$ cat config.mk
export PLATFORM = asap7
export DESIGN_NAME = uart_rx_frame
export DESIGN_NICKNAME = d
export VERILOG_FILES = /design/src/rtl/uart_pkg.sv /design/src/rtl/uart_sync2.sv /design/src/rtl/uart_rx_frame.sv
export SDC_FILE = /design/constraint.sdc
export NUM_CORES = 1
export LEC_CHECK = 0
export BUFFER_PORTS_ARGS = -buffer_cell BUFx2_ASAP7_75t_R
export CAP_MARGIN = 20
export CELL_PAD_IN_SITES_DETAIL_PLACEMENT = 1
export CELL_PAD_IN_SITES_GLOBAL_PLACEMENT = 2
export CORE_ASPECT_RATIO = 0.8
export CORE_MARGIN = 1.2
export CORE_UTILIZATION = 42
export CORNER = BC
export CTS_CLUSTER_DIAMETER = 10
export DETAILED_ROUTE_END_ITERATION = 6
export MAX_ROUTING_LAYER = M5
export PLACE_DENSITY_LB_ADDON = 0.1
export SYNTH_ARGS = -nofsm -noshare
export SYNTH_HDL_FRONTEND = slang
export SYNTH_SLANG_ARGS = --single-unit
$ cat constraint.sdc
# times in ps, capacitances in fF
create_clock -name clk -period 520 [get_ports clk]
set_input_delay 26 -clock clk [delete_from_list [all_inputs] [get_ports clk]]
set_output_delay 26 -clock clk [all_outputs]
set_load 5 [all_outputs]
$ cat src/rtl/uart_pkg.sv
// Shared UART definitions: state encodings, bit-timing helpers and parity,
// common to the receiver and the future transmitter.
package uart_pkg;

    typedef enum logic [2:0] {
        ST_IDLE   = 3'd0,
        ST_START  = 3'd1,
        ST_DATA   = 3'd2,
        ST_PARITY = 3'd3,
        ST_STOP   = 3'd4,
        ST_BREAK  = 3'd5
    } uart_state_t;

    localparam int unsigned BIT_CNT_W = 3;
    localparam int unsigned CPB_MIN   = 4;

    function automatic int unsigned calc_cpb(input logic [27:0] clock_freq,
                                             input logic [23:0] baud_rate);
        return 32'(clock_freq / {4'd0, baud_rate});
    endfunction

    function automatic int unsigned calc_half(input int unsigned cpb);
        return cpb / 32'd2;
    endfunction

    function automatic int unsigned calc_cnt_w(input int unsigned cpb);
        return (cpb > 32'd2) ? 32'($clog2(cpb)) : 32'd1;
    endfunction

    function automatic logic even_parity(input logic [7:0] d);
        return ^d;
    endfunction

endpackage

$ cat src/rtl/uart_sync2.sv
// Two-flop synchronizer for an asynchronous single-bit input, with a
// configurable reset value so an idle-high line does not look active after reset.
module uart_sync2 #(
    parameter logic RESET_VAL = 1'b1
) (
    input  logic clk,
    input  logic reset,
    input  logic d,
    output logic q
);

    logic meta_r;

    // Two-stage capture of the asynchronous input.
    always_ff @(posedge clk) begin
        if (reset) begin
            meta_r <= RESET_VAL;
            q      <= RESET_VAL;
        end else begin
            meta_r <= d;
            q      <= meta_r;
        end
    end

endmodule

$ cat src/rtl/uart_rx_frame.sv
// 8N1 UART receiver delivering one-cycle rx_valid strobes per good byte.
// Define UART_RX_PARITY_EN to add an even-parity bit between data and stop.
module uart_rx_frame
    import uart_pkg::*;
#(
    parameter logic [23:0] BAUD_RATE  = 24'd4000000,
    parameter logic [27:0] CLOCK_FREQ = 28'd50000000
) (
    input  logic       clk,
    input  logic       reset,
    input  logic       uart_rx,
    output logic [7:0] rx_data,
    output logic       rx_valid,
    output logic       frame_error,
    output logic       parity_error,
    output logic       rx_busy
);

    localparam int unsigned CPB   = calc_cpb(CLOCK_FREQ, BAUD_RATE);
    localparam int unsigned HALF  = calc_half(CPB);
    localparam int unsigned CNT_W = calc_cnt_w(CPB);
    localparam logic [CNT_W-1:0] CNT_LAST = CNT_W'(CPB - 32'd1);
    localparam logic [CNT_W-1:0] CNT_MID  = CNT_W'(HALF - 32'd1);

    if (CPB < CPB_MIN) begin : g_cpb_check
        $error("uart_rx_frame: CLOCK_FREQ/BAUD_RATE must be at least 4");
    end

`ifdef UART_RX_PARITY_EN
    localparam uart_state_t ST_AFTER_DATA = ST_PARITY;
    logic parity_bad_r;
    logic parity_error_r;
    assign parity_error = parity_error_r;
`else
    localparam uart_state_t ST_AFTER_DATA = ST_STOP;
    assign parity_error = 1'b0;
`endif

    logic                 rx_s;
    uart_state_t          state_r;
    logic [CNT_W-1:0]     cnt_r;
    logic [BIT_CNT_W-1:0] bit_cnt_r;
    logic [7:0]           shift_r;

    uart_sync2 #(.RESET_VAL(1'b1)) u_sync (
        .clk   (clk),
        .reset (reset),
        .d     (uart_rx),
        .q     (rx_s)
    );

    // Frame FSM: start validation at mid-bit, data/parity/stop sampling, strobes.
    always_ff @(posedge clk) begin
        if (reset) begin
            state_r     <= ST_IDLE;
            cnt_r       <= {CNT_W{1'b0}};
            bit_cnt_r   <= 3'd0;
            shift_r     <= 8'd0;
            rx_data     <= 8'd0;
            rx_valid    <= 1'b0;
            frame_error <= 1'b0;
            rx_busy     <= 1'b0;
`ifdef UART_RX_PARITY_EN
            parity_bad_r   <= 1'b0;
            parity_error_r <= 1'b0;
`endif
        end else begin
            rx_valid    <= 1'b0;
            frame_error <= 1'b0;
`ifdef UART_RX_PARITY_EN
            parity_error_r <= 1'b0;
`endif
            case (state_r)
                ST_IDLE: begin
                    cnt_r     <= {CNT_W{1'b0}};
                    bit_cnt_r <= 3'd0;
                    if (!rx_s) begin
                        state_r <= ST_START;
                        rx_busy <= 1'b1;
                    end
                end
                ST_START: begin
                    if (cnt_r == CNT_MID) begin
                        cnt_r <= {CNT_W{1'b0}};
                        if (!rx_s) begin
                            state_r <= ST_DATA;
                        end else begin
                            state_r <= ST_IDLE;
                            rx_busy <= 1'b0;
                        end
                    end else begin
                        cnt_r <= cnt_r + CNT_W'(1);
                    end
                end
                ST_DATA: begin
                    if (cnt_r == CNT_LAST) begin
                        cnt_r     <= {CNT_W{1'b0}};
                        shift_r   <= {rx_s, shift_r[7:1]};
                        bit_cnt_r <= bit_cnt_r + 3'd1;
                        if (bit_cnt_r == 3'd7) begin
                            state_r <= ST_AFTER_DATA;
                        end
                    end else begin
                        cnt_r <= cnt_r + CNT_W'(1);
                    end
                end
`ifdef UART_RX_PARITY_EN
                ST_PARITY: begin
                    if (cnt_r == CNT_LAST) begin
                        cnt_r        <= {CNT_W{1'b0}};
                        parity_bad_r <= (rx_s != even_parity(shift_r));
                        state_r      <= ST_STOP;
                    end else begin
                        cnt_r <= cnt_r + CNT_W'(1);
                    end
                end
`endif
                ST_STOP: begin
                    if (cnt_r == CNT_LAST) begin
                        cnt_r <= {CNT_W{1'b0}};
                        if (rx_s) begin
                            // Returning to IDLE half a bit early lets a back-to-back start bit be caught.
                            state_r <= ST_IDLE;
                            rx_busy <= 1'b0;
`ifdef UART_RX_PARITY_EN
                            if (parity_bad_r) begin
                                parity_error_r <= 1'b1;
                            end else begin
                                rx_data  <= shift_r;
                                rx_valid <= 1'b1;
                            end
`else
                            rx_data  <= shift_r;
                            rx_valid <= 1'b1;
`endif
                        end else begin
                            frame_error <= 1'b1;
                            state_r     <= ST_BREAK;
                        end
                    end else begin
                        cnt_r <= cnt_r + CNT_W'(1);
                    end
                end
                ST_BREAK: begin
                    cnt_r <= {CNT_W{1'b0}};
                    if (rx_s) begin
                        state_r <= ST_IDLE;
                        rx_busy <= 1'b0;
                    end
                end
                default: begin
                    state_r <= ST_IDLE;
                    cnt_r   <= {CNT_W{1'b0}};
                    rx_busy <= 1'b0;
                end
            endcase
        end
    end

endmodule

### After elaboration in Yosys (flattened, before gate mapping)

Index checks and enable logic that the tools add are counted.

* register bits: 31
* output and inout bits: 12
* word-level logic and storage cells: 58

* equal/unequal tests: 13
* mux-type cells: 21
* add/subtract/negate cells: 2
* reductions and logical operators: 9
* bitwise gates (word level): 3

Operators by type and width (count)
* $mux 3: 8
* $pmux 3 s5: 1
* $ne 2x2->1 const B: 5
* $eq 3x3->1 const B: 3
* $mux 4: 2
* $pmux 4 s2: 1
* $mux 1: 6
* $pmux 3 s2: 1
* $reduce_and 6->1: 1
* $pmux 1 s5: 1
* $add 4x1->4 const B: 1
* $eq 4x3->1 const B: 1
* $eq 4x4->1 const B: 1
* $reduce_and 2->1: 2
* $reduce_and 4->1: 1
* $add 3x1->3 const B: 1
* $eq 3x1->1 const B: 1
* $eq 3x2->1 const B: 1
* $logic_not 3->1: 1
* $not 1->1: 3
* $reduce_and 3->1: 1
* $reduce_or 3->1: 1
* $mux 2: 1
* $ne 2x1->1 const B: 1
* 2 further kinds: 2

### Logic depth before layout (Yosys ltp)

Gate-level depths: netlist of the first run.

* word-level depth: 4
* depth in mapped cells: 7
* mapped depth without buffers: 5

### Hierarchy

Synthesis of the first run repeated with hierarchy kept, for this count alone.

* cells, all modules: 175
* area, all modules: 22.351 um^2

By module, submodules not included
* uart_rx_frame: cells an instance 169, times used 1, sequential area each 8.456 um^2, area an instance 21.345 um^2
* uart_sync2: cells an instance 6, times used 1, sequential area each 0.583 um^2, area an instance 1.006 um^2

### Least setup slack after synthesis of the first run

OpenSTA, ideal clock, no wires.

* path kind: reg-to-reg
* start: reg cnt_r[2]
* end: reg rx_data[6]
* data arrival time: 167.6 ps
* stages on the path, launching flop included: 7
* data required time: 504.8 ps
* slack: 337.2 ps
* cells stage by stage: DFFHQNx1 -> INVx2 -> OR4x1 -> BUFx6f -> OR5x1 -> NAND2x1 -> OA211x2

* word-level cells in the longest chain between the ends: 2

Ends and longest elaborated chain
* start, declared: line uart_rx_frame.sv:41 `logic [CNT_W-1:0] cnt_r;`
* start signal, assigned: line uart_rx_frame.sv:56 `cnt_r <= {CNT_W{1'b0}};`
* start signal, assigned: line uart_rx_frame.sv:75 `cnt_r <= {CNT_W{1'b0}};`
* start signal, assigned: line uart_rx_frame.sv:84 `cnt_r <= {CNT_W{1'b0}};`
* $eq 4x4->1: line uart_rx_frame.sv:119 `if (cnt_r == CNT_LAST) begin`
* $reduce_and 3->1 (no source line)
* end signal, assigned: line uart_rx_frame.sv:133 `rx_data <= shift_r;`
* end, declared: line uart_rx_frame.sv:12 `output logic [7:0] rx_data,`

Every way passes these cells.
A chain may end at the register's enable or synchronous reset.

### Worst setup path in the final report of the first run

* start: reg state_r[2]
* end: reg state_r[0]

* word-level cells in the longest chain between the ends: 3
* elaborated cells on any way between the ends: 13
* classes of those cells: eq/ne (10); mux (1); reduce/logical (2)

Ends and longest elaborated chain
* start, declared: line uart_rx_frame.sv:40 `uart_state_t state_r;`
* start signal, assigned: line uart_rx_frame.sv:55 `state_r <= ST_IDLE;`
* start signal, assigned: line uart_rx_frame.sv:78 `state_r <= ST_START;`
* start signal, assigned: line uart_rx_frame.sv:86 `state_r <= ST_DATA;`
* $eq 3x3->1 (tied with other cells): line uart_rx_frame.sv:73 `case (state_r)`
* $ne 2x1->1 (no source line) or $ne 2x2->1 (tied branches)
* $reduce_and 6->1 (no source line)

Parallel ways exist; a longest one is shown, timed or not.

==> results of run 1 <==
[metal layers]
layer / global-route usage (%) / wire (um)
M7: - / 0
M6: - / 0
M5: 2.02 / 12
M4: 2.00 / 20
M3: 10.3 / 179
M2: 12.0 / 167
[state kept, by name, summed over array words and instances, names as in the netlist]
name and count:
rx_valid 1, frame_error 1, cnt_r 4, rx_data 8
shift_r 8, rx_busy 1, u_sync.q 1, state_r 3
bit_cnt_r 3, u_sync.meta_r 1
[cells in the final DEF (no fill, tap or decap), drive strengths merged, types with 3 or more instances in the layout]
master	synthesis	final
DFFHQN	31	31
NAND2	20	20
OA211	17	17
AND2	3	3
OR3	9	9
AO21	8	8
AND3	6	6
OR4	4	4
OA21	5	5
BUF	11	21
OAI21	4	4
AOI21	5	5
NOR2	5	5
OR2	4	4
INV	27	28
[final timing paths]
kind	cells past startpoint	slack (ps)	start	endpoint
min	2	2	reset	bit_cnt_r[2]
max reg2reg	5	304	state_r[2]	state_r[0]
min reg2reg	1	31	u_sync.meta_r	u_sync.q
max	5	304	state_r[2]	state_r[0]
[where the power goes]
| part | leakage (uW) | switching, uW | internal, uW |
|---|---|---|---|
| registers | 0.00505 | 1.02 | 89.9 |
| clock network | 0.000582 | 32.7 | 31.5 |
| logic | 0.00985 | 4.55 | 2.75 |
[cells by family after synthesis]
kind of cell	share of synthesized area (%)
flops	41.4
compound gates	20.5
other cells	0.200
xor+xnor	2.20
simple gates	25.0
buf+inv	10.7
[stage by stage]
| step | setup slack (ps) | hold slack, ps | std cells | power (uW) | utilization [%] |
|---|---|---|---|---|---|
| 2_1_floorplan | 337 | 30.4 | 170 | 102 | - |
| 3_3_place_gp | 312 | 30.6 | 218 | 102 | 46.4 |
| 3_5_place_dp | 307 | 30.9 | 218 | 102 | 46.4 |
| 4_1_cts | 307 | 0.911 | 227 | 164 | 48.1 |
| 5_1_grt | 296 | 0.849 | 227 | 167 | 48.1 |
| 6_report | 304 | 1.89 | 227 | 162 | 48.1 |
[final cells by class]
cell class	count	share of cell area (%)
Multi-Input combinational cell	100	43.7
Timing Repair Buffer	14	4.28
Tap cell	46	5.62
Tie cell	1	0.183
Clock inverter	1	0.305
Clock buffer	7	2.99
Inverter	27	5.07
Sequential cell	31	37.9
==> impl_results.md, run 1 <==
* Status: finished, final reports clean
* Tot GR Track Use at 7.02%
* Main flop type after synthesis: DFFHQNx1
* Leak Pwr at approximately 0.015 uW
* Final period utilization at 41.6%
* Die height at between 8 and 9 um
* MaxCap Viol Count at 0
* DR pass1 iterations at 3
* Hold Crit Class: primary input to register
* Synth area leaders: DFFHQNx1 (41%), OA211x2 (9.1%), NAND2x1 (7.6%), INVx1 (5.0%), AO21x1 (3.2%)
* Post-synth top area cell: DFFHQNx1
* # diodes at 0
* Post-DP Area at between 20 and 25 um2
* Synth Instances at between 150 and 200
* Fill cells at 332
* Register area share after synthesis at between 40% and 50%
* Die W at 10.5 um
* Worst-Margin Slew at roughly 110 ps
* Max-slew headroom at 66.8%
* Unique masters post-synth at 31
* Routed len/inst at 1.67 um
* CTS max path bufs at 2
* Number of global-route vias before repair at roughly 1.4k
* Crit path max-delay family: simple AND/OR/NAND/NOR gates
* CTS buffer count at 5
* Power Density at about 6800 mW/mm2
* # setup viols final at 0
* Post-CTS setup buffer count at 0
* Final WL at ~380 um
* DRC errors left at 0
* GPL Wtd Cong at around 0.52
* Share of post-route cells with drive strength above 1 at 34.3%
* Yosys top cell area share at 41.4%
* Multi-input logic area at 10.4 um2
* FP Rows at 23
* Register bit total from synthesis at 31
* Detailed-route vias per instance at 6.33
* RSZ-0062 raised after global routing: false
* Initial DRC count at 33
* Ports at 15
* Post-synth ARST share at 0%
* Worst-Skew Late Latency at 37 ps
* CP required at 549 ps
* Die area at 92.6 um2
* Worst VDD drop at 0.00228 V
* First-pass GRT wire length at between 600 and 700 um
* Core Box Area at 49.6 um2
* CTS Hold Buffers Added at 1
* Root Driver: BUFx2
* Antenna viol nets, final at 0
* Clock sink total at 31
* Syn Std Cell Area at 21.9 um2
* PortBufs at 13
* Cts repair resizes at 0
* Slowest CP cell: DFFHQNx1
* Final hold violation count at 0
* Initial core utilization at 44.0%
* Worst Path Buf+Inv at 0
* Max Fclk at 4620 MHz
* Worst setup EP type: register
* Worst EP arrival at 246 ps
* Commonest cells in the netlist: DFFHQNx1 (31), INVx1 (25), NAND2x1 (19)
* Area Overhead vs Synth at 9.21%
* Startpoint types: register
* Final setup TNS at 0 ps
* Min Clock Period, post-route at between 200 and 250 ps
* CTS tree: done
* Nets at 183
* Most numerous cell in the Yosys netlist: DFFHQNx1
* Mean area per synthesized cell at around 0.13 um2
* H-tree levels at 2
* Crit path largest cell delay at roughly 71 ps
* Yosys Warn Count at 1
* Crit-path cells: NAND2x2, NOR2x2, AO32x1, OR4x1, AOI21x1
* Kind of critical path: register to register
* Largest net degree at the start of global routing at 25
* Worst-path fanout max at 13
* Vias post-DR at 1437
* Total area of sequential cells at roughly 9.0 um2
* Syn_nets at 173
* Post-route design area at 23.9 um2
* Clk slew on worst S/H paths at 24 ps
* Detailed placement HPWL at about 270 um
* Final Skew at between 3 and 4 ps
* Overflow after GRT at 0
* Max-slew violation count at 0
No activity file was read; power rests on OpenSTA's default activity.
==> run 2, diff against run 1 <==
--- a/config.mk
+++ b/config.mk
@@ -11,7 +11,7 @@
 export CELL_PAD_IN_SITES_GLOBAL_PLACEMENT = 2
 export CORE_ASPECT_RATIO = 0.8
 export CORE_MARGIN = 1.2
-export CORE_UTILIZATION = 42
+export CORE_UTILIZATION = 35
 export CORNER = BC
 export CTS_CLUSTER_DIAMETER = 10
 export DETAILED_ROUTE_END_ITERATION = 6
==> constraint.sdc (replaced) <==
# times in ps, capacitances in fF
create_clock -name clk -period 190 [get_ports clk]
set_input_delay 9.5 -clock clk [delete_from_list [all_inputs] [get_ports clk]]
set_output_delay 9.5 -clock clk [all_outputs]
set_load 5 [all_outputs]
==> run 2 against run 1 <==
Net effect: sequential share of layout area is 2.1 points lower; cell count is 9.3% higher; worst hold slack better by 3.0 ps; flip-flop and latch count stayed put; via count is 2.4% higher; non-clock buffer count is 17 higher; sequential power grew to 2.7 times the previous value; critical path type unchanged; critical endpoint is now rx_data[7].
==> impl_results.md, run 2 (synthesis results as in run 1) <==
* FP Rows at 25 (+8.7%)
* Max Fclk at 5530 MHz (+20%)
* Initial DRC count at 40 (+21%)
* Detailed-route vias per instance at 5.94 (-6.2%)
* Dpl ws at 8.29 ps (-299 ps)
* Ports at 15 (unchanged)
* Number of global-route vias before repair at 1462 (+4.7%)
* CTS Hold Buffers Added at 5 (+4)
* Worst setup EP type: register
* Worst EP arrival at 211 ps (-35 ps)
* Final period utilization at 95.2% (+54 points)
* Final setup margin at 9.20 ps (-294 ps)
* Die height at 9.47 um (+6.9%)
* Clk slew on worst S/H paths at 22 ps (-2 ps)
* Fill cells at 406 (+22%)
* CTS buffer count at 5 (unchanged)
* Worst-Margin Slew at 72.7 ps (-33.6 ps)
* Detailed placement HPWL at 316 um (+17%)
* Overflow after GRT at 0 (unchanged)
* Share of post-route cells with drive strength above 1 at 39.9% (+5.6 points)
* CP required at 220 ps (-330 ps)
* Biggest regs: rx_data: 8 flops, shift_r: 8 flops, cnt_r: 4 flops
* Routed len/inst at 1.71 um (+2.6%)
* Status: finished, final reports clean
* Crit. Startpoint: cnt_r[1]
* First-pass GRT wire length at 699 um (+9.7%)
* H-tree levels at 2 (unchanged)
* Worst-path fanout max at 6 (-7)
* Tot GR Track Use at 6.86% (-0.16 points)
* Most frequent cells in the layout: DFFHQNx1 (31), INVx1 (25), BUFx2 (24), NAND2x1 (19), OA211x2 (17)
* RSZ-0062 raised after global routing: false
* Cts repair resizes at 0 (unchanged)
* Power Density at 16900 mW/mm2 (+150%)
* Die W at 11.2 um (+7.3%)
* Max-slew violation count at 0 (unchanged)
* DRC errors left at 0 (unchanged)
* DR pass1 iterations at 3 (unchanged)
* Leak Pwr at 0.0171 uW (+11%)
* CTS max path bufs at 2 (unchanged)
* Critical hold path startpoint: reset
* Nets at 200 (+9.3%)
* Hold Crit Class: primary input to register
* Clock sink total at 31 (unchanged)
* # setup viols final at 0 (unchanged)
* GPL Wtd Cong at 0.580 (+11%)
* Initial core utilization at 37.0% (-7.0 points)
* Worst-Skew Late Latency at 37 ps (about the same)
* Min Clock Period, post-route at 181 ps (-35.6 ps)
* Commonest non-fill, non-tap cell in the layout: DFFHQNx1
* R2r startpoint: cnt_r[1]
* MaxCap Viol Count at 0 (unchanged)
* # diodes at 0 (unchanged)
* PortBufs at 13 (unchanged)
* Vias post-DR at 1472 (+2.4%)
* Die area at 106 um2 (+15%)
* CTS tree: done
* Final WL at 425 um (+12%)
* Kind of critical path: register to register
* Worst VDD drop at 0.00270 V (+18%)
* Startpoint types: register
* Post-CTS setup buffer count at 0 (unchanged)
* Core Box Area at 59.0 um2 (+19%)
* Max-slew headroom at 77.3% (+10 points)
* Largest net degree at the start of global routing at 16 (-36%)
* Final setup TNS at 0 ps (unchanged)
* Final Skew at 2.91 ps (-0.274 ps)
* Area Overhead vs Synth at 15.7%
* Antenna viol nets, final at 0 (unchanged)
* Final hold violation count at 0 (unchanged)
* Root Driver: BUFx2
run 2: cell types whose count changed in the layout (fill, tap and decap cells not counted), sizes merged:
cell	change
BUF	+18
INV	-1
run 2: metal layers:
metal | track usage [%] | wire length (um)
M3 | 9.44 | 192
M6 | - | 0
M2 | 12.6 | 200
M5 | 1.55 | 10
M7 | - | 0
M4 | 2.14 | 22
run 2: report_power, final:
part	switching [uW]	total, uW	internal (uW)
clock	86.4	154	67.3
sequential	2.25	248	246
combinational	14.5	25.6	11.2
run 2: worst paths after layout:
check	end	slack (ps)	cells past startpoint
min reg2reg	u_sync.q	31	1
max	rx_data[7]	9	4
max reg2reg	rx_data[7]	9	4
min	frame_error	5	4
run 2: through the flow:
step	std cells	utilization, %	total power [uW]	hold slack (ps)	instance area, um2
detailed placement	235	41.1	282	25.7	24.3
CTS	248	42.8	430	3.67	25.3
floorplan	170	-	278	14.1	21.9
finish	248	42.8	428	4.84	25.3
global placement	235	41.1	282	25.8	24.3
global route	248	42.8	439	5.32	25.3
run 2: area by class of cell:
class	count	area [um2]	share of cell area, %
Tap cell	50	1.46	5.76
Clock buffer	8	0.671	2.65
Tie cell	1	0.0437	0.173
Timing Repair Buffer	31	2.45	9.68
Sequential cell	31	9.04	35.7
Multi-Input combinational cell	100	10.4	41.2
Inverter	27	1.21	4.78
run 2: critical path, stage by stage, from the launching register on:
cell and delay, ps:
DFFHQNx1 51, OR4x1 43, OR5x1 47, NAND2x1 11
OA211x2 20
==> run 3, diff against run 2 <==
--- a/config.mk
+++ b/config.mk
@@ -19,4 +19,6 @@
 export PLACE_DENSITY_LB_ADDON = 0.1
 export SYNTH_ARGS = -nofsm -noshare
 export SYNTH_HDL_FRONTEND = slang
+export SYNTH_HIERARCHICAL = 1
+export SYNTH_MINIMUM_KEEP_SIZE = 0
 export SYNTH_SLANG_ARGS = --single-unit
==> run 3 against run 2 <==
Net effect: die area is 1.7% higher; count of clock-buffer cells in the layout stayed put; register-to-register slack worse by 4 ps; global-route usage is 0.22 points lower; critical endpoint is now rx_data[6]; highest routed layer unchanged.
==> impl_results.md, run 3 <==
* CTS tree: done
* Reg2reg end: rx_data[6]
* Share of post-route cells with drive strength above 1 at 39.0% (-0.90 points)
* CTS max path bufs at 2 (unchanged)
* Startpoint types: register
* Overflow after GRT at 0 (unchanged)
* Die height at 9.55 um (+0.85%)
* Tot GR Track Use at 6.64% (-0.22 points)
* Worst-path fanout max at 17 (+11)
* R2R cell count at 5 (+1)
* Clk slew on worst S/H paths at 21 ps (about the same)
* Final hold violation count at 0 (unchanged)
* GPL Wtd Cong at 0.555 (-4.3%)
* Post-synth ARST share at 0% (unchanged)
* Initial DRC count at 54 (+35%)
* Area Overhead vs Synth at 15.8% (about the same)
* Fill cells at 399 (-1.7%)
* FP Rows at 25 (unchanged)
* Clock sink total at 31 (unchanged)
* Status: finished, final reports clean
* Mean area per synthesized cell at 0.128 um2 (-0.65%)
* Vias post-DR at 1520 (+3.3%)
* Syn_nets at 178 (+2.9%)
* Max-slew headroom at 81.1% (+3.8 points)
* Hold EP: u_sync/q
* Yosys top cell area share at 40.4% (-0.92 points)
* R2r startpoint: cnt_r[0]
* Main flop type after synthesis: DFFHQNx1
* Worst Hold Depth at 5 (+1)
* DR pass1 iterations at 3 (unchanged)
* DRC errors left at 0 (unchanged)
* H-tree levels at 2 (unchanged)
* CTS buffer count at 5 (unchanged)
* Die W at 11.3 um (+0.89%)
* Most frequent cells in the layout: DFFHQNx1 (31), INVx1 (29), BUFx2 (25), OA211x2 (21), AO21x1 (15)
* R2R setup slack at 5 ps (-4 ps)
* Leak Pwr at 0.0179 uW (+4.3%)
* Largest net degree at the start of global routing at 19 (+3)
* RSZ-0062 raised after global routing: false
* Kind of critical path: register to register
* Register bit total from synthesis at 31 (unchanged)
* Synth area leaders: DFFHQNx1 (40%), OA211x2 (11%), AO21x1 (5.9%), NAND2x1 (5.9%), INVx1 (5.7%)
* Unique masters post-synth at 30 (-3.2%)
* CP required at 227 ps (+7 ps)
* Yosys Warn Count at 33 (+32)
* MaxCap Viol Count at 0 (unchanged)
* Ports at 15 (unchanged)
* Power Density at 17200 mW/mm2 (+2.0%)
* Register area share after synthesis at 40.4% (-0.92 points)
* First-pass GRT wire length at 693 um (-0.86%)
* Worst VDD drop at 0.00397 V (+47%)
* PortBufs at 13 (unchanged)
* Number of global-route vias before repair at 1490 (+1.9%)
* Worst-Margin Slew at 60.6 ps (-12.1 ps)
* Biggest regs: rx_data: 8 flops, shift_r: 8 flops, cnt_r: 4 flops
* Syn Std Cell Area at 22.4 um2 (+2.3%)
* Die area at 108 um2 (+1.7%)
* Max-slew violation count at 0 (unchanged)
* Hold Crit Class: primary input to register
* # diodes at 0 (unchanged)
* Initial core utilization at 37.4% (+0.38 points)
* Root Driver: BUFx2
* Nets at 202 (+1.0%)
* Detailed-route vias per instance at 6.08 (+2.4%)
* Most numerous cell in the Yosys netlist: DFFHQNx1
* Final setup TNS at 0 ps (unchanged)
* Commonest cells in the netlist: DFFHQNx1 (31), INVx1 (29), OA211x2 (21)
* Max Fclk at 5400 MHz (-2.3%)
* Final Skew at 2.75 ps (-0.159 ps)
* Worst-Skew Late Latency at 38 ps (about the same)
* Final period utilization at 97.4% (+2.2 points)
* Critical hold path startpoint: reset
* # setup viols final at 0 (unchanged)
* Min Clock Period, post-route at 185 ps (+4.26 ps)
* Routed len/inst at 1.68 um (-2.2%)
* Detailed placement HPWL at 305 um (-3.4%)
* Worst hold margin at 9.92 ps (+5.07 ps)
* Core Box Area at 59.8 um2 (+1.2%)
* Antenna viol nets, final at 0 (unchanged)
* Final WL at 419 um (-1.4%)
* Commonest non-fill, non-tap cell in the layout: DFFHQNx1
* Worst setup EP type: register
* Synth Instances at 175 (+2.9%)
* Post-synth top area cell: DFFHQNx1
* Worst EP arrival at 222 ps (+11 ps)
==> run 3: cell types whose count changed after synthesis, moves of 2 or more <==
cell	delta
OR5x1	-2
OAI21x1	-3
NOR2x1	-3
AND2x2	+3
OA211x2	+4
OR2x6	+2
INVx1	+4
BUFx3	+4
AO21x1	+7
NAND2x1	-4
BUFx6f	-3
OA21x2	-3
==> run 3: cells by family (layout without fill, tap and decap cells) <==
kind of cell / Yosys count / after routing / share of synthesized area [%]
AOI/OAI and AO/OA: 48 / 48 / 23.8
DFF: 31 / 31 / 40.4
and+or+nand+nor: 50 / 50 / 22.9
buffers and inverters: 42 / 67 / 10.4
xor gates and xnor gates: 3 / 3 / 2.22
other: 1 / 1 / 0.196
==> run 3: power by group <==
group,total (uW),internal (uW),switching [uW]
combinational,29.0,13.1,15.8
clock,169,84.0,84.9
sequential,248,246,1.91
==> run 3: how the worst max path moves through the flow <==
stage                        start          to  slack (ps)  cells after the start
after floorplan           cnt_r[0]  rx_data[6]           6                      6
after global placement    cnt_r[2]  shift_r[0]           3                      6
after detailed placement  cnt_r[0]  rx_data[6]           2                      5
after CTS                 cnt_r[2]  shift_r[5]           6                      5
after global routing      cnt_r[0]  rx_data[1]        0.06                      5
final                     cnt_r[0]  rx_data[6]           5                      5
==> run 3: metrics by stage <==
step | util, % | instance area (um2) | std cells | power (uW) | setup WS [ps]
global placement | 41.3 | 24.7 | 237 | 285 | 3.21
global route | 43.3 | 25.9 | 250 | 458 | 0.0597
detailed placement | 41.3 | 24.7 | 237 | 285 | 1.61
CTS | 43.2 | 25.8 | 250 | 449 | 5.56
finish | 43.3 | 25.9 | 250 | 446 | 4.95
floorplan | - | 22.4 | 175 | 281 | 6.11
==> run 3: layout make-up <==
class                           count  area [um2]  area share (%)
Timing Repair Buffer               29        2.27            8.79
Multi-Input combinational cell    101        11.0            42.5
Clock buffer                        8       0.744            2.87
Tie cell                            1      0.0437           0.169
Sequential cell                    31        9.04            34.9
Inverter                           30        1.33            5.13
Tap cell                           50        1.46            5.63
==> run 3: layer usage <==
metal  routed length, um  part of all wire, %  vias up  GRT usage [%]
M7                     0                    0        -              -
M6                     0                    0        0              -
M5                    14                  3.3        0           1.98
M4                    23                  5.5       14           1.97
M3                   178                   42       54           8.71
M2                   202                   48      819           12.4
M1                     -                    -      633              -
==> run 3: critical path: stages, from the launching register on <==
cell and delay, ps:
DFFHQNx1 51, OR2x6 29, NOR3x2 13, AND5x2 51, NAND2x1 10, OA211x2 27
==> run 3: what timing repair did <==
action	4_1_cts	5_1_grt
gates resized for setup	0	1
hold buffers	5	0
setup buffers	0	0
hold endpoints to repair	7	0
endpoints found under the setup margin	0	8
